==> config.mk <==
export PLATFORM = ihp-sg13g2
export DESIGN_NAME = multicycle_control
export DESIGN_NICKNAME = d
export VERILOG_FILES = /design/src/rtl/multicycle_control_pkg.sv /design/src/rtl/multicycle_control_mem_wait_timer.sv /design/src/rtl/multicycle_control.sv
export SDC_FILE = /design/constraint.sdc
export NUM_CORES = 1
export LEC_CHECK = 0
export ABC_AREA = 1
export BUFFER_PORTS_ARGS = -buffer_cell sg13g2_buf_2
export CAP_MARGIN = 20
export CORE_UTILIZATION = 59
export DETAILED_ROUTE_END_ITERATION = 8
export HOLD_SLACK_MARGIN = 0.06
export PLACE_DENSITY_LB_ADDON = 0.2
export SYNTH_ARGS = -nofsm -noshare
export SYNTH_HDL_FRONTEND = slang
export SYNTH_SLANG_ARGS = --single-unit
==> constraint.sdc <==
create_clock -name clk -period 2.88 [get_ports clk]
set_clock_uncertainty 0.2 [all_clocks]
set_input_delay 0.432 -clock clk [delete_from_list [all_inputs] [get_ports clk]]
set_output_delay 0.432 -clock clk [all_outputs]
set_load 0.1 [all_outputs]
==> src/rtl/multicycle_control_pkg.sv <==
// ============================================================================
// Module   : multicycle_control_pkg
// Purpose  : Shared types and encodings for the multicycle MIPS control unit.
//            Provides opcode constants, the controller state enum, fault
//            codes, datapath mux encodings and a wait-state helper.
// Revision : 1.0 - initial release
// ============================================================================
`default_nettype none

package multicycle_control_pkg;

    // Opcode field of the instruction register
    typedef logic [5:0] opcode_type;

    localparam opcode_type OP_RTYPE = 6'b000000;
    localparam opcode_type OP_J     = 6'b000010;
    localparam opcode_type OP_BEQ   = 6'b000100;
    localparam opcode_type OP_BNE   = 6'b000101;
    localparam opcode_type OP_LW    = 6'b100011;
    localparam opcode_type OP_SW    = 6'b101011;

    // Controller states
    typedef enum logic [3:0] {
        S_FETCH  = 4'd0,
        S_DECODE = 4'd1,
        S_MEMADR = 4'd2,
        S_MEMRD  = 4'd3,
        S_MEMWB  = 4'd4,
        S_MEMWR  = 4'd5,
        S_EXEC   = 4'd6,
        S_ALUWB  = 4'd7,
        S_BEQ    = 4'd8,
        S_JMP    = 4'd9,
        S_BNE    = 4'd10,
        S_FAULT  = 4'd11
    } ctrl_state_type;

    // Sticky fault cause
    typedef enum logic [1:0] {
        FAULT_NONE    = 2'b00,
        FAULT_ILLEGAL = 2'b01,
        FAULT_TIMEOUT = 2'b10
    } fault_code_type;

    // ALU operation select
    localparam logic [1:0] ALUOP_ADD   = 2'b00;
    localparam logic [1:0] ALUOP_SUB   = 2'b01;
    localparam logic [1:0] ALUOP_FUNCT = 2'b10;

    // ALU operand B select
    localparam logic [1:0] ALUSRCB_B       = 2'b00;
    localparam logic [1:0] ALUSRCB_FOUR    = 2'b01;
    localparam logic [1:0] ALUSRCB_IMM     = 2'b10;
    localparam logic [1:0] ALUSRCB_IMM_SHL = 2'b11;

    // PC source select
    localparam logic [1:0] PCSRC_ALU    = 2'b00;
    localparam logic [1:0] PCSRC_ALUOUT = 2'b01;
    localparam logic [1:0] PCSRC_JUMP   = 2'b10;

    // States that stall on the memory ready handshake
    function automatic logic is_wait_state(input ctrl_state_type s);
        return (s == S_FETCH) || (s == S_MEMRD) || (s == S_MEMWR);
    endfunction

endpackage

`default_nettype wire

==> src/rtl/multicycle_control_mem_wait_timer.sv <==
// ============================================================================
// Module   : mem_wait_timer
// Purpose  : Saturating count of consecutive memory not-ready cycles.
//            'expired' is high once MEM_TIMEOUT not-ready cycles have been
//            counted; with MEM_TIMEOUT = 0 the timer is absent and 'expired'
//            is tied low.
// Ports    : clk, rst (async, active-high)
//            clear   - restart the count (has priority over enable)
//            enable  - count this cycle
//            expired - count has reached MEM_TIMEOUT
// Revision : 1.0 - initial release
// ============================================================================
`default_nettype none

module mem_wait_timer #(
    parameter int MEM_TIMEOUT = 16
) (
    input  logic clk,
    input  logic rst,
    input  logic clear,
    input  logic enable,
    output logic expired
);

    generate
        if (MEM_TIMEOUT > 0) begin : g_timer
            localparam int CW = $clog2(MEM_TIMEOUT + 1);
            localparam logic [CW-1:0] LIMIT = CW'(MEM_TIMEOUT);

            logic [CW-1:0] count;

            // Saturates at LIMIT so a long stall can never wrap back to zero
            always_ff @(posedge clk or posedge rst) begin
                if (rst) begin
                    count <= '0;
                end else if (clear) begin
                    count <= '0;
                end else if (enable && (count != LIMIT)) begin
                    count <= count + 1'b1;
                end
            end

            assign expired = (count == LIMIT);
        end else begin : g_no_timer
            assign expired = 1'b0;
        end
    endgenerate

endmodule

`default_nettype wire

==> src/rtl/multicycle_control.sv <==
// ============================================================================
// Module   : multicycle_control
// Purpose  : Multicycle MIPS control FSM. Sequences each instruction over
//            3-5 states, stalls on memReady, flags illegal opcodes and
//            memory timeouts, and counts retired instructions.
// Ports    : clk, rst (async, active-high), op (IR opcode), memReady
//            Datapath controls: pcWrite, pcWriteCond, branchNe, iorD,
//            memRead, memWrite, irWrite, memToReg, regDst, regWrite,
//            aluSrcA, aluSrcB, aluOp, pcSrc
//            Status: fault, faultCode, instrCount
// Config   : MULTICYCLE_CTRL_BNE_EN - when defined, BNE is a legal
//            instruction and drives branchNe; otherwise BNE faults.
// Revision : 1.0 - initial release
// ============================================================================
`default_nettype none

module multicycle_control
    import multicycle_control_pkg::*;
#(
    parameter int MEM_TIMEOUT = 16,
    parameter int CNT_W       = 32
) (
    input  logic             clk,
    input  logic             rst,
    input  opcode_type       op,
    input  logic             memReady,
    output logic             pcWrite,
    output logic             pcWriteCond,
    output logic             branchNe,
    output logic             iorD,
    output logic             memRead,
    output logic             memWrite,
    output logic             irWrite,
    output logic             memToReg,
    output logic             regDst,
    output logic             regWrite,
    output logic             aluSrcA,
    output logic [1:0]       aluSrcB,
    output logic [1:0]       aluOp,
    output logic [1:0]       pcSrc,
    output logic             fault,
    output logic [1:0]       faultCode,
    output logic [CNT_W-1:0] instrCount
);

    ctrl_state_type   state;
    ctrl_state_type   next_state;
    fault_code_type   fault_code;
    fault_code_type   next_fault;
    logic [CNT_W-1:0] instr_count;
    logic             retire;
    logic             wait_expired;

    // Ungated strobe values straight from the state decode
    logic pc_write;
    logic pc_write_cond;
    logic mem_read;
    logic mem_write;
    logic ir_write;
    logic reg_write;

    logic       ior_d;
    logic       mem_to_reg;
    logic       reg_dst;
    logic       alu_src_a;
    logic [1:0] alu_src_b;
    logic [1:0] alu_op;
    logic [1:0] pc_src;
`ifdef MULTICYCLE_CTRL_BNE_EN
    logic       branch_ne;
`endif

    // ------------------------------------------------------------------
    // Wait timer: counts not-ready cycles in the current wait state and
    // restarts on every state change.
    // ------------------------------------------------------------------
    mem_wait_timer #(
        .MEM_TIMEOUT (MEM_TIMEOUT)
    ) u_wait_timer (
        .clk     (clk),
        .rst     (rst),
        .clear   (next_state != state),
        .enable  (is_wait_state(state) && !memReady),
        .expired (wait_expired)
    );

    // ------------------------------------------------------------------
    // State, fault and retire-count registers
    // ------------------------------------------------------------------
    always_ff @(posedge clk or posedge rst) begin
        if (rst) begin
            state       <= S_FETCH;
            fault_code  <= FAULT_NONE;
            instr_count <= '0;
        end else begin
            state <= next_state;
            // Only the entry into FAULT records a cause; FAULT is terminal
            if ((next_state == S_FAULT) && (state != S_FAULT)) begin
                fault_code <= next_fault;
            end
            if (retire) begin
                instr_count <= instr_count + CNT_W'(1);
            end
        end
    end

    // ------------------------------------------------------------------
    // Next-state and output decode
    // ------------------------------------------------------------------
    always_comb begin
        next_state    = state;
        next_fault    = FAULT_NONE;
        retire        = 1'b0;
        pc_write      = 1'b0;
        pc_write_cond = 1'b0;
        mem_read      = 1'b0;
        mem_write     = 1'b0;
        ir_write      = 1'b0;
        reg_write     = 1'b0;
        ior_d         = 1'b0;
        mem_to_reg    = 1'b0;
        reg_dst       = 1'b0;
        alu_src_a     = 1'b0;
        alu_src_b     = ALUSRCB_B;
        alu_op        = ALUOP_ADD;
        pc_src        = PCSRC_ALU;
`ifdef MULTICYCLE_CTRL_BNE_EN
        branch_ne     = 1'b0;
`endif

        case (state)
            S_FETCH: begin
                mem_read  = 1'b1;
                alu_src_b = ALUSRCB_FOUR;
                // A ready on the expiry cycle still completes the fetch
                if (memReady) begin
                    ir_write   = 1'b1;
                    pc_write   = 1'b1;
                    next_state = S_DECODE;
                end else if (wait_expired) begin
                    next_state = S_FAULT;
                    next_fault = FAULT_TIMEOUT;
                end
            end

            S_DECODE: begin
                alu_src_b = ALUSRCB_IMM_SHL;
                case (op)
                    OP_LW, OP_SW: next_state = S_MEMADR;
                    OP_RTYPE:     next_state = S_EXEC;
                    OP_BEQ:       next_state = S_BEQ;
                    OP_J:         next_state = S_JMP;
`ifdef MULTICYCLE_CTRL_BNE_EN
                    OP_BNE:       next_state = S_BNE;
`endif
                    default: begin
                        next_state = S_FAULT;
                        next_fault = FAULT_ILLEGAL;
                    end
                endcase
            end

            S_MEMADR: begin
                alu_src_a  = 1'b1;
                alu_src_b  = ALUSRCB_IMM;
                next_state = (op == OP_SW) ? S_MEMWR : S_MEMRD;
            end

            S_MEMRD: begin
                mem_read = 1'b1;
                ior_d    = 1'b1;
                if (memReady) begin
                    next_state = S_MEMWB;
                end else if (wait_expired) begin
                    next_state = S_FAULT;
                    next_fault = FAULT_TIMEOUT;
                end
            end

            S_MEMWB: begin
                mem_to_reg = 1'b1;
                reg_write  = 1'b1;
                next_state = S_FETCH;
                retire     = 1'b1;
            end

            S_MEMWR: begin
                // Address (iorD) and request held until memory accepts
                mem_write = 1'b1;
                ior_d     = 1'b1;
                if (memReady) begin
                    next_state = S_FETCH;
                    retire     = 1'b1;
                end else if (wait_expired) begin
                    next_state = S_FAULT;
                    next_fault = FAULT_TIMEOUT;
                end
            end

            S_EXEC: begin
                alu_src_a  = 1'b1;
                alu_src_b  = ALUSRCB_B;
                alu_op     = ALUOP_FUNCT;
                next_state = S_ALUWB;
            end

            S_ALUWB: begin
                reg_dst    = 1'b1;
                reg_write  = 1'b1;
                next_state = S_FETCH;
                retire     = 1'b1;
            end

            S_BEQ: begin
                alu_src_a     = 1'b1;
                alu_src_b     = ALUSRCB_B;
                alu_op        = ALUOP_SUB;
                pc_src        = PCSRC_ALUOUT;
                pc_write_cond = 1'b1;
                next_state    = S_FETCH;
                retire        = 1'b1;
            end

`ifdef MULTICYCLE_CTRL_BNE_EN
            S_BNE: begin
                alu_src_a     = 1'b1;
                alu_src_b     = ALUSRCB_B;
                alu_op        = ALUOP_SUB;
                pc_src        = PCSRC_ALUOUT;
                pc_write_cond = 1'b1;
                branch_ne     = 1'b1;
                next_state    = S_FETCH;
                retire        = 1'b1;
            end
`endif

            S_JMP: begin
                pc_src     = PCSRC_JUMP;
                pc_write   = 1'b1;
                next_state = S_FETCH;
                retire     = 1'b1;
            end

            S_FAULT: begin
                next_state = S_FAULT;
            end

            default: begin
                // Unreachable encodings land in FAULT rather than wander
                next_state = S_FAULT;
                next_fault = FAULT_ILLEGAL;
            end
        endcase
    end

    // ------------------------------------------------------------------
    // Outputs. Strobes are gated by rst combinationally so nothing is
    // requested in the same cycle reset rises.
    // ------------------------------------------------------------------
    assign pcWrite     = pc_write      & ~rst;
    assign pcWriteCond = pc_write_cond & ~rst;
    assign memRead     = mem_read      & ~rst;
    assign memWrite    = mem_write     & ~rst;
    assign irWrite     = ir_write      & ~rst;
    assign regWrite    = reg_write     & ~rst;

    assign iorD     = ior_d;
    assign memToReg = mem_to_reg;
    assign regDst   = reg_dst;
    assign aluSrcA  = alu_src_a;
    assign aluSrcB  = alu_src_b;
    assign aluOp    = alu_op;
    assign pcSrc    = pc_src;

`ifdef MULTICYCLE_CTRL_BNE_EN
    assign branchNe = branch_ne;
`else
    assign branchNe = 1'b0;
`endif

    assign fault      = (state == S_FAULT);
    assign faultCode  = fault_code;
    assign instrCount = instr_count;

endmodule

`default_nettype wire

==> After elaboration in Yosys (flattened, before gate mapping) <==
Cells that the tools add are included.
{ "totals": {"elab_cells": 78, "regBits": 43, "in_bits": 9, "out_inout_bits": 52} }
{ "op_classes": {"n_eq_ne": 19, "n_reduce_logical": 18, "mux": 28, "addsub": 2, "n_bitwise": 7} }
{ "op_table": {"columns": ["cell", "count"], "rows": [
  ["32-bit by 1-bit adder with 32-bit output, second input constant", 1],
  ["4-bit case mux with 7 select lines", 1],
  ["4-bit by 3-bit equality test with 1-bit output, second input constant", 4],
  ["4-bit equality test, second input constant", 4],
  ["4-bit 2-to-1 mux", 4],
  ["4-bit case mux with 4 select lines", 1],
  ["6-bit equality test, second input constant", 2],
  ["2-bit case mux with 3 select lines", 2],
  ["1-bit 2-to-1 mux", 11],
  ["5-bit 2-to-1 mux", 2],
  ["4-bit by 2-bit equality test with 1-bit output, second input constant", 2],
  ["2-bit case mux with 2 select lines", 2],
  ["2-bit OR reduction", 4],
  ["7-bit OR reduction", 1],
  ["1-bit AND", 6],
  ["6-bit by 2-bit equality test with 1-bit output, second input constant", 1],
  ["6-bit by 3-bit equality test with 1-bit output, second input constant", 1],
  ["6-bit zero test", 1],
  ["3-bit OR reduction", 2],
  ["5-bit by 1-bit adder with 5-bit output, second input constant", 1],
  ["5-bit equality test, second input constant", 1],
  ["5-bit inequality test, second input constant", 1],
  ["5-bit OR reduction", 1],
  ["4-bit by 1-bit equality test with 1-bit output, second input constant", 1],
  ["other kinds (12)", 17]
]} }

==> Longest topological paths before layout <==
Gate-level depths: netlist of the first run.
{ "depth": {"depth_word": 7, "ltp_mapped": 13, "mapped_depth_nobuf": 12} }

==> By module <==
Synthesis of the first run repeated with hierarchy kept, for this count alone.
{ "unflattened": {"hier_cells": 304, "hier_area_um2": 4488.8} }
{ "modules_own_cells": {"columns": ["mod", "n_inst", "area_each_um2", "seq_area_each_um2", "cells_each"], "rows": [
  ["multicycle_control", 1, 3953.6, 1861.6, 267],
  ["mem_wait_timer", 1, 535.2, 244.9, 37]
]} }

==> Least setup slack after synthesis of the first run <==
OpenSTA, ideal clock, no wires.
{ "synth_timing": {"kind": "input port to output port", "start": "input port memReady", "end": "output port pcWrite", "path_buffers": 0, "required_time_ns": 2.248, "arrival_ns": 2.000, "stages": 3, "setup_slack_ns": 0.248, "cell_sequence": "inv_1 > nor3_1 > a21o_1"} }
{ "synth_via": {"elab_chain_cells": 3} }
{ "synth_rtl": {"columns": ["element", "line_no", "text"], "rows": [
  ["start: declaration", "multicycle_control.sv:26", "input logic memReady,"],
  ["1-bit 2-to-1 mux", "multicycle_control.sv:136", "if (memReady) begin"],
  ["1-bit case mux with 2 select lines", "multicycle_control.sv:131", "case (state)"],
  ["1-bit AND", "multicycle_control.sv:260", "assign pcWrite = pc_write & ~rst;"],
  ["end: declaration", "multicycle_control.sv:27", "output logic pcWrite,"]
]} }
No other way between the ends.

==> Worst setup path after layout of the first run <==
{ "layout_timing": {"start": "register state[1]", "end": "register instr_count[20], in the netlist instrCount[20]"} }
{ "layout_via": {"elab_chain_cells": 3, "elab_cells_between_ends": 7, "cone_classes": "eq/ne: 5; mux: 1; reduce/logical: 1"} }
{ "layout_rtl": {"columns": ["element", "line_no", "text"], "rows": [
  ["start: declaration", "multicycle_control.sv:46", "ctrl_state_type state;"],
  ["start signal: assignment", "multicycle_control.sv:96", "state <= next_state;"],
  ["4-bit equality test or 4-bit by 3-bit equality test with 1-bit output (tied branches)", "multicycle_control.sv:131", null],
  ["4-bit OR reduction (no source line)", null, null],
  ["1-bit case mux with 2 select lines (*)", "multicycle_control.sv:131", null],
  ["end signal: assignment", "multicycle_control.sv:102", "instr_count <= instr_count + CNT_W'(1);"],
  ["end: declaration", "multicycle_control.sv:50", "logic [CNT_W-1:0] instr_count;"]
]} }
Every way passes the cells marked *; elsewhere a longest branch is shown, timed or not.
A chain may end at the register's enable or synchronous reset.

==> results of run 1 <==
## synthesized netlist by cell type
| library cell | count | area (um^2) |
|---|---|---|
| and2_1 | 2 | 18.1 |
| dfrbpq_1 | 43 | 2110 |
| xor2_1 | 8 | 116 |
| nor2_1 | 44 | 319 |
| nor3_1 | 13 | 118 |
| buf_1 | 2 | 14.5 |
| a21o_1 | 1 | 12.7 |
| nand2b_1 | 5 | 45.4 |
| nor3_2 | 2 | 32.7 |
| buf_4 | 1 | 14.5 |
| a21oi_1 | 10 | 90.7 |
| nor2b_1 | 11 | 99.8 |
| nor2_2 | 4 | 43.5 |
| nand2_1 | 52 | 377 |
| nand3b_1 | 1 | 12.7 |
| nand2_2 | 3 | 32.7 |
| inv_4 | 1 | 10.9 |
| o21ai_1 | 5 | 45.4 |
| buf_8 | 1 | 23.6 |
| xnor2_1 | 18 | 261 |
| or2_1 | 3 | 27.2 |
| nand4_1 | 3 | 32.7 |
| inv_1 | 31 | 169 |
| inv_2 | 2 | 14.5 |
| tielo | 1 | 7.26 |
| nand3_1 | 24 | 218 |
## kinds of logic (layout without fill, tap and decap cells)
logic type | Yosys count | in the layout
AO/OA/AOI/OAI | 16 | 16
XOR/XNOR | 26 | 26
buffers and inverters | 38 | 115
flip-flops | 43 | 43
other | 1 | 1
AND/OR/NAND/NOR | 167 | 167
## layout make-up
type | count | area, um^2 | share of cell area (%)
tie | 1 | 7.26 | 0.146
sequential | 43 | 2110 | 42.4
inverter | 34 | 194 | 3.91
clock buffer | 9 | 131 | 2.63
timing repair buffer | 67 | 593 | 12.0
multi-input combinational | 209 | 1900 | 38.4
clock inverter | 5 | 27.2 | 0.548
## state kept, by name (all words and copies together) (netlist names)
register and cells:
faultCode 2, instrCount 32, state 4, u_wait_timer.g_timer.count 5
## per-layer routing
metal   vias up  global-route usage, %
Metal1     1100                      -
Metal2      877                   16.8
Metal3       20                   12.5
Metal4        0                      0
Metal5        -                      0
## power breakdown
part	switching [uW]	total, uW	internal, uW
combinational	698	907	209
sequential	54.3	962	908
clock	130	250	120
total	882	2120	1240
## critical path, cell delays in order (launching register included)
cell and delay (ns):
dfrbpq_1 0.22, buf_1 0.17, nand2_2 0.08, nor2_2 0.07, nor2_1 0.06, nand3_1 0.10, buf_1 0.19, nand2_1 0.17
nor2_1 0.17, nand2_1 0.14, nor2_1 0.12, xor2_1 0.12
## per-stage QoR
stage | std cells | total power, uW | util, % | area (um^2)
finish | 368 | 2120 | 70.6 | 4960
global route | 368 | 2220 | 70.6 | 4960
CTS | 368 | 2130 | 70.6 | 4960
detailed placement | 354 | 1880 | 68.4 | 4800
global placement | 354 | 1870 | 68.4 | 4800
floorplan | 291 | 1710 | - | 4260
## how the worst max path moves through the flow
| stage | cells after the start | slack [ns] | to | startpoint |
|---|---|---|---|---|
| after global placement | 9 | 1.03 | instrCount[20] | memReady |
| after floorplan | 3 | 0.25 | pcWrite | memReady |
| after detailed placement | 9 | 0.94 | instrCount[20] | memReady |
| after CTS | 6 | 0.93 | pcWrite | state[1] |
| final | 11 | 0.93 | instrCount[20] | state[1] |
| after global routing | 11 | 0.73 | instrCount[20] | state[1] |
==> out/results.ini, run 1 <==
[min_path]
min-delay-start = instrCount[31]
hp-class = register to register
holdPathStages = 1
holdPathEnd = instrCount[31]

[worst_setup_path]
cp-start-kind = register
regToRegStartpoint = state[1]
critPathKind = register to register
r2r.worst_path.cells = 11
reg2reg_slack_ns = 0.93
critical_path.endpoint_type = register
cp_data_required_time_ns = 2.78
path_max_fanout = 8
r2r_end = instrCount[20]
arrival_ns = 1.84

[final_layout]
layout-drive-gt1-share_pct = 21.7
area_delta_synth_final_pct = 16.4
mostFrequentLayoutCells = 59 x buf_2, 52 x nand2_1, 44 x nor2_1
antenna_cells = 0
final_common_cell = buf_2
fill_cells = 351
final_nets = 374

[power_and_ir_drop]
leakagePower_uw = 0.153
ir_drop_uv = 4230
p_per_area_mw_per_mm2 = 427

[yosys]
ys_seq_area_share_pct = 49.4
synth_xor_area_share_pct = 8.85
synthCells = 291
syn_nets = 300
synth.distinct_cells = 26
synth-seq-cells = 43
yosysWarnings = 1
postSynthAreaPerCell_um2 = 14.7
muxShareOfSynthArea_pct = 0
synth_simple_gate_area_share_pct = 32.3
synth_compound_area_share_pct = 3.49
synth_comb_area_leader = simple AND/OR/NAND/NOR gates
netlist_area_mm2 = 0.00426

[job]
cap_violations = 0

[grt]
grt_max_degree = 9
antenna_found_initial = 0
grt_pass1_wl_um = 11800
gr-usage-all-layers_pct = 7.23
overflow = 0
grt_pass1_vias = 2076

[route]
first_pass_iters = 5
ant_nets = 0
metal4_length_um = 81
wirelength_um = 7210
route.vias.total = 1997
drc = 0
routed_via_density = 5.43
top_layer = Metal4
wire_per_inst_um = 19.6
metal2_length_um = 3590
wl_metal3_um = 3550
first_iter_violations = 110

[timing]
slew_headroom_pct = 90.3
drv_slew = 0
period_needed_ns = 1.95
setup_viol = 0
fin_crit_sh_pct = 67.6
fanout_violations = 0
worstMarginPinSlew_ns = 0.243
worst_slack_ns = 0.934
final_hold_viol_count = 0
fin_hold_ws_ns = 0.0842
max_freq_ghz = 0.514
rsz0062_at_grt = no
tns_ns = 0

[placed_design]
portBuffers = 59
dpl_worst_slack_ns = 0.938
gp_congestion = 0.494
place_hpwl_um = 5950

[clock_tree]
clk_pin_slew_worst_paths_ns = 0.04
cts_tree = done
cts_max_level = 3
cts_buffers = 9
cts_buffer_depth = 2
root_buffer = buf_4
cts.sinks = 43
post-cts-setup-buffers = 0
cts_resized = 0
insertion_delay_ns = 0.22
cts_hold_buf = 0

[floorplanning]
die-area_mm2 = 0.0144
ios = 61
num_rows = 22
tap_cells = 0
core-area_mm2 = 0.00703
chipWidth_um = 120
die_y_um = 120
start_util_pct = 60.7

[status]
outcome = finished, final reports clean

Power figures use the tool's default switching activity.
==> run 2: changes to the inputs <==
Settings changed: CORE_UTILIZATION 59 to 49.
Clock period 2.88 ns to 1.76 ns, I/O delays scaled along.
==> out/results.ini, run 2 (synthesized netlist as in run 1, its figures left out) <==
[clock_tree]
insertion_delay_ns = 0.23  ; was 0.22 ns
cts_buffer_depth = 2  ; unchanged
cts_buffers = 9  ; unchanged
clk_pin_slew_worst_paths_ns = 0.05  ; was 0.04 ns
cts_hold_buf = 0  ; unchanged
cts_max_level = 3  ; unchanged
cts_tree = done  ; unchanged
cts.sinks = 43  ; unchanged
root_buffer = buf_4  ; unchanged

[final_layout]
largest_reg_flops = 32  ; unchanged
mostFrequentLayoutCells = 57 x buf_2, 50 x nand2_1, 41 x dfrbpq_1  ; was 59 x buf_2, 52 x nand2_1, 44 x nor2_1
fill_cells = 466  ; was 351
finalNonFillerCells = 372  ; was 368
antenna_cells = 0  ; unchanged
final_common_cell = buf_2  ; unchanged
layout-drive-gt1-share_pct = 25.8  ; was 21.7%
area_delta_synth_final_pct = 18.9  ; was 16.4%
final_nets = 378  ; was 374

[timing]
worstMarginPinSlew_ns = 0.226  ; was 0.243 ns
drv_slew = 0  ; unchanged
setup_viol = 0  ; unchanged
final_hold_viol_count = 0  ; unchanged
fin_crit_sh_pct = 92.7
max_freq_ghz = 0.613
period_needed_ns = 1.63
slew_headroom_pct = 91.0  ; was 90.3%
fanout_violations = 0  ; unchanged
fin_hold_ws_ns = 0.0830  ; was 0.0842 ns
rsz0062_at_grt = no  ; unchanged

[grt]
grt_pass1_wl_um = 12300  ; was 11800 um
grt_pass1_vias = 2112  ; was 2076
gr-usage-all-layers_pct = 6.76  ; was 7.23%
antenna_found_initial = 0  ; unchanged
grt_max_degree = 9  ; unchanged
overflow = 0  ; unchanged

[worst_setup_path]
critPathTopFamily = simple AND/OR/NAND/NOR gates  ; unchanged
critPathKind = register to output port  ; was register to register
critical_path_buf_inv_count = 1  ; was 2
path_cells = nor2_1 -> nand2_1 -> nor3_2 -> a21o_2 -> buf_4  ; was buf_1 -> nand2_2 -> nor2_2 -> nor2_1 -> nand3_1 -> buf_1 -> nand2_1 -> nor2_1 -> nand2_1 -> nor2_1 -> xor2_1
arrival_ns = 1.17  ; was 1.84 ns
cp_slowest_stage_delay_ns = 0.25  ; was 0.22 ns
cp_num_cells = 5  ; was 11
r2r.worst_path.cells = 8  ; was 11
cp-start-kind = register  ; unchanged
critical_path.endpoint_type = output port  ; was register
path_max_fanout = 7  ; was 8
cp_data_required_time_ns = 1.30  ; was 2.78 ns
crit_path_top_delay_cell = dfrbpq_1  ; unchanged

[route]
metal2_length_um = 3990  ; was 3590 um
drc = 0  ; unchanged
first_iter_violations = 157  ; was 110
route.vias.total = 2065  ; was 1997
metal4_length_um = 61  ; was 81 um
ant_nets = 0  ; unchanged
wl_metal3_um = 3800  ; was 3550 um
wirelength_um = 7850  ; was 7210 um
routed_via_density = 5.55  ; was 5.43
wire_per_inst_um = 21.1  ; was 19.6 um
top_layer = Metal4  ; unchanged
first_pass_iters = 4  ; was 5

[power_and_ir_drop]
ir_drop_uv = 4410  ; was 4230 uV
leakagePower_uw = 0.232  ; was 0.153 uW
p_per_area_mw_per_mm2 = 700  ; was 427 mW/mm^2

[floorplanning]
tap_cells = 0  ; unchanged
num_rows = 24  ; was 22
die-area_mm2 = 0.0165  ; was 0.0144 mm^2
start_util_pct = 50.7  ; was 60.7%
die_y_um = 128  ; was 120 um
chipWidth_um = 128  ; was 120 um
core-area_mm2 = 0.00840  ; was 0.00703 mm^2
ios = 61  ; unchanged

[min_path]
hp-class = register to register  ; unchanged
holdPathStages = 1  ; unchanged

[placed_design]
gp_congestion = 0.492  ; was 0.494
place_hpwl_um = 6470  ; was 5950 um
dpl.cell_count = 357  ; was 354
portBuffers = 59  ; unchanged

[job]
cap_violations = 0  ; unchanged

[status]
outcome = finished, final reports clean  ; unchanged

-- run 2: changes by cell type in the layout (fill, tap and decap cells not counted), moves of 2 or more --
cell,change
nor2_1,-8
nor2_2,+8
buf_4,+2
nand2_1,-2
nand2_2,+2
buf_1,+3
dfrbpq_2,+2
dfrbpq_1,-2
buf_2,-2
-- run 2: what timing repair did --
item / CTS / global route
resized for setup: 0 / 10
setup buffers: 0 / 1
endpoints found under the setup margin: 0 / 18
-- run 2: worst paths after layout --
kind	from	slack (ns)	endpoint
setup / recovery	state[1]	0.13	pcWrite
hold reg to reg	instrCount[31]	0.08	instrCount[31]
hold / removal	instrCount[31]	0.08	instrCount[31]
min in group asynchronous	rst	0.19	state[0]
setup reg to reg	state[1]	0.14	u_wait_timer.g_timer.count[1]
max in group asynchronous	rst	0.66	instrCount[26]
-- run 2: power breakdown --
group	total (uW)	switching, uW	internal [uW]
clock network	417	220	196
registers	1580	95.6	1490
logic	1550	1170	380
total	3550	1480	2070
-- run 2: layer usage --
metal	vias to the layer above	GRT usage, %
Metal5	-	0
Metal4	0	0
Metal3	17	11.7
Metal2	946	15.7
Metal1	1102	-
-- run 2: worst register-to-register path, delay by kind of cell (launching register included) --
kind,cells,stage delay [ns]
simple gates,7,0.82
xor+xnor,1,0.19
flops,1,0.27
-- run 2: cell type report --
cell class / instances / area, um^2 / area share [%]
clock inverter: 5 / 27.2 / 0.537
inverter: 34 / 196 / 3.87
multi-input combinational: 209 / 1950 / 38.4
clock buffer: 9 / 131 / 2.58
timing repair buffer: 71 / 650 / 12.8
tie: 1 / 7.26 / 0.143
sequential: 43 / 2110 / 41.6
-- run 2: per-stage QoR --
| stage | util [%] | area [um^2] | setup TNS (ns) | total power, uW | setup WS (ns) |
|---|---|---|---|---|---|
| 2_1_floorplan | - | 4300 | -0.143 | 2820 | -0.0957 |
| 3_3_place_gp | 57.9 | 4860 | 0 | 3090 | 0.163 |
| 3_5_place_dp | 57.9 | 4860 | 0 | 3110 | 0.109 |
| 4_1_cts | 59.7 | 5020 | 0 | 3530 | 0.0138 |
| 5_1_grt | 60.3 | 5070 | 0 | 3730 | 0.00482 |
| 6_report | 60.3 | 5070 | 0 | 3550 | 0.128 |
==> run 3: changes to the inputs <==
Settings changed: ABC_AREA 1 to not set.
==> out/results.ini, run 3 <==
[worst_setup_path]
crit_path_top_delay_cell = dfrbpq_1  ; unchanged
path_cells = buf_1 -> nand2b_2 -> nand2_1 -> and2_1 -> buf_2  ; was nor2_1 -> nand2_1 -> nor3_2 -> a21o_2 -> buf_4
cp_slowest_stage_delay_ns = 0.25  ; about the same
critPathTopFamily = buffers and inverters  ; was simple AND/OR/NAND/NOR gates
path_max_fanout = 6  ; was 7
critical_path.endpoint_type = output port  ; unchanged
critical_path_buf_inv_count = 2  ; was 1
critPathKind = register to output port  ; unchanged
r2r.worst_path.cells = 6  ; was 8
setup.worst_path.start = state[1]  ; unchanged
regToRegStartpoint = instrCount[7]  ; was state[1]
reg2reg_slack_ns = 0.17  ; was 0.14 ns
cp_data_required_time_ns = 1.30  ; about the same
cp-start-kind = register  ; unchanged
arrival_ns = 1.20  ; was 1.17 ns
r2r_end = instrCount[31]  ; was u_wait_timer.g_timer.count[1]

[floorplanning]
tap_cells = 0  ; unchanged
num_rows = 24  ; unchanged
start_util_pct = 51.4  ; was 50.7%
die_y_um = 130  ; was 128 um
ios = 61  ; unchanged
core-area_mm2 = 0.00853  ; was 0.00840 mm^2
chipWidth_um = 130  ; was 128 um
die-area_mm2 = 0.0168  ; was 0.0165 mm^2

[yosys]
netlist_area_mm2 = 0.00439  ; was 0.00426 mm^2
synth.distinct_cells = 33  ; was 26
syn_nets = 278  ; was 300
yosysTopAreaCellShare_pct = 48.0  ; was 49.4%
yosysWarnings = 1  ; unchanged
ys.flop_type = dfrbpq_1  ; unchanged
postSynthAreaPerCell_um2 = 16.3  ; was 14.7 um^2
synthCells = 269  ; was 291
synth_top_cells_by_area = dfrbpq_1 48%, xnor2_1 8.3%, xor2_1 4.6%  ; was dfrbpq_1 49%, nand2_1 8.9%, nor2_1 7.5%
yosysTopAreaCell = dfrbpq_1  ; unchanged
yosys-top-cells-count = 43 x dfrbpq_1, 26 x nor2_1, 25 x xnor2_1  ; was 52 x nand2_1, 44 x nor2_1, 43 x dfrbpq_1
ys_seq_area_share_pct = 48.0  ; was 49.4%
synth-seq-cells = 43  ; unchanged
yosysMostFrequentCell = dfrbpq_1  ; was nand2_1

[final_layout]
seqCellArea_mm2 = 0.00212  ; was 0.00211 mm^2
finalNonFillerCells = 357  ; was 372
final_nets = 361  ; was 378
final_common_cell = buf_2  ; unchanged
mostFrequentLayoutCells = 58 x buf_2, 34 x dfrbpq_1, 26 x nor2_1  ; was 57 x buf_2, 50 x nand2_1, 41 x dfrbpq_1
fill_cells = 454  ; was 466
layout-drive-gt1-share_pct = 27.7  ; was 25.8%
largest_reg_flops = 32  ; unchanged
area_delta_synth_final_pct = 21.1  ; was 18.9%
multi_input_area_mm2 = 0.00216  ; was 0.00195 mm^2
antenna_cells = 0  ; unchanged

[grt]
gr-usage-all-layers_pct = 6.66  ; was 6.76%
grt_pass1_vias = 2068  ; was 2112
grt_pass1_wl_um = 12900  ; was 12300 um
grt_max_degree = 9  ; unchanged
overflow = 0  ; unchanged
antenna_found_initial = 0  ; unchanged

[timing]
drv_slew = 0  ; unchanged
slew_headroom_pct = 89.7  ; was 91.0%
setup_viol = 0  ; unchanged
final_hold_viol_count = 0  ; unchanged
fin_crit_sh_pct = 94.7  ; was 92.7%
worstMarginPinSlew_ns = 0.258  ; was 0.226 ns
period_needed_ns = 1.67  ; was 1.63 ns
max_freq_ghz = 0.600  ; was 0.613 GHz
fin_hold_ws_ns = 0.0816  ; was 0.0830 ns
fanout_violations = 0  ; unchanged
rsz0062_at_grt = no  ; unchanged

[job]
cap_violations = 0  ; unchanged

[clock_tree]
insertion_delay_ns = 0.22  ; was 0.23 ns
cts_tree = done  ; unchanged
root_buffer = buf_4  ; unchanged
clk_pin_slew_worst_paths_ns = 0.04  ; was 0.05 ns
cts_buffers = 9  ; unchanged
cts_max_level = 3  ; unchanged
cts_buffer_depth = 2  ; unchanged
cts.sinks = 43  ; unchanged

[route]
ant_nets = 0  ; unchanged
drc = 0  ; unchanged
wirelength_um = 8190  ; was 7850 um
routed_via_density = 5.79  ; was 5.55
first_pass_iters = 4  ; unchanged
wire_per_inst_um = 22.9  ; was 21.1 um
first_iter_violations = 121  ; was 157
route.vias.total = 2067  ; was 2065

[status]
outcome = finished, final reports clean  ; unchanged

[min_path]
holdPathStages = 1  ; unchanged
hp-class = register to register  ; unchanged
holdPathEnd = instrCount[31]  ; unchanged
min-delay-start = instrCount[31]  ; unchanged

[power_and_ir_drop]
ir_drop_uv = 4970  ; was 4410 uV
leakagePower_uw = 0.228  ; was 0.232 uW
p_per_area_mw_per_mm2 = 669  ; was 700 mW/mm^2
total_power_uw = 3550  ; about the same

[placed_design]
dpl.cell_count = 340  ; was 357
portBuffers = 59  ; unchanged
gp_congestion = 0.550  ; was 0.492
place_hpwl_um = 6500  ; was 6470 um

[run 3: worst max-delay path by stage]
stage	endpoint	depth (start not counted)
floorplan	instrCount[23]	6
global placement	u_wait_timer.g_timer.count[0]	8
detailed placement	u_wait_timer.g_timer.count[0]	8
CTS	memRead	5
global route	aluSrcB[1]	5
finish	aluSrcB[1]	5
[run 3: routing by layer]
layer	routed length [um]	global-route usage, %	vias up	share of wire, %
Metal5	0	0	-	0
Metal4	248	0	0	3.0
Metal3	3560	10.2	39	44
Metal2	4380	17.4	916	53
Metal1	-	-	1112	-
[run 3: final cells by class]
cell class | count | area share, %
tie cells | 1 | 0.137
clock inverters | 5 | 0.512
inverters | 17 | 1.77
multi-input cells | 197 | 40.5
repair buffers | 83 | 14.4
flip-flops and latches | 43 | 39.9
clock buffers | 11 | 2.73
[run 3: logic make-up after synthesis]
logic type / Yosys count / share of synthesized area [%]
AO/OA/AOI/OAI: 31 / 7.19
flip-flops: 43 / 48.0
XOR/XNOR: 39 / 12.9
other: 1 / 0.165
AND/OR/NAND/NOR: 127 / 27.1
buffers and inverters: 28 / 4.71
[run 3: repair_timing]
item / CTS / global route
setup endpoints to repair: 0 / 10
hold buffers: 0 / 0
setup buffers: 0 / 1
resized for setup: 0 / 5
[run 3: through the flow]
stage / setup TNS (ns) / instance area, um^2 / setup slack (ns) / util, %
5_1_grt: 0 / 5320 / 0.00151 / 62.3
3_3_place_gp: 0 / 5090 / 0.143 / 59.7
4_1_cts: 0 / 5270 / 0.00312 / 61.7
6_report: 0 / 5320 / 0.0940 / 62.3
2_1_floorplan: -0.137 / 4500 / -0.0638 / -
3_5_place_dp: 0 / 5090 / 0.113 / 59.7
[run 3: worst register-to-register path: stages (launching register included)]
cell      delay, ns
dfrbpq_2       0.21
nand4_1        0.20
nor4_2         0.23
nand4_1        0.13
or3_1          0.24
nor3_2         0.12
xor2_1         0.12
[run 3: power breakdown]
group,switching (uW),internal (uW)
Sequential,107,1480
Combinational,1110,437
Clock,213,209
Total,1430,2120
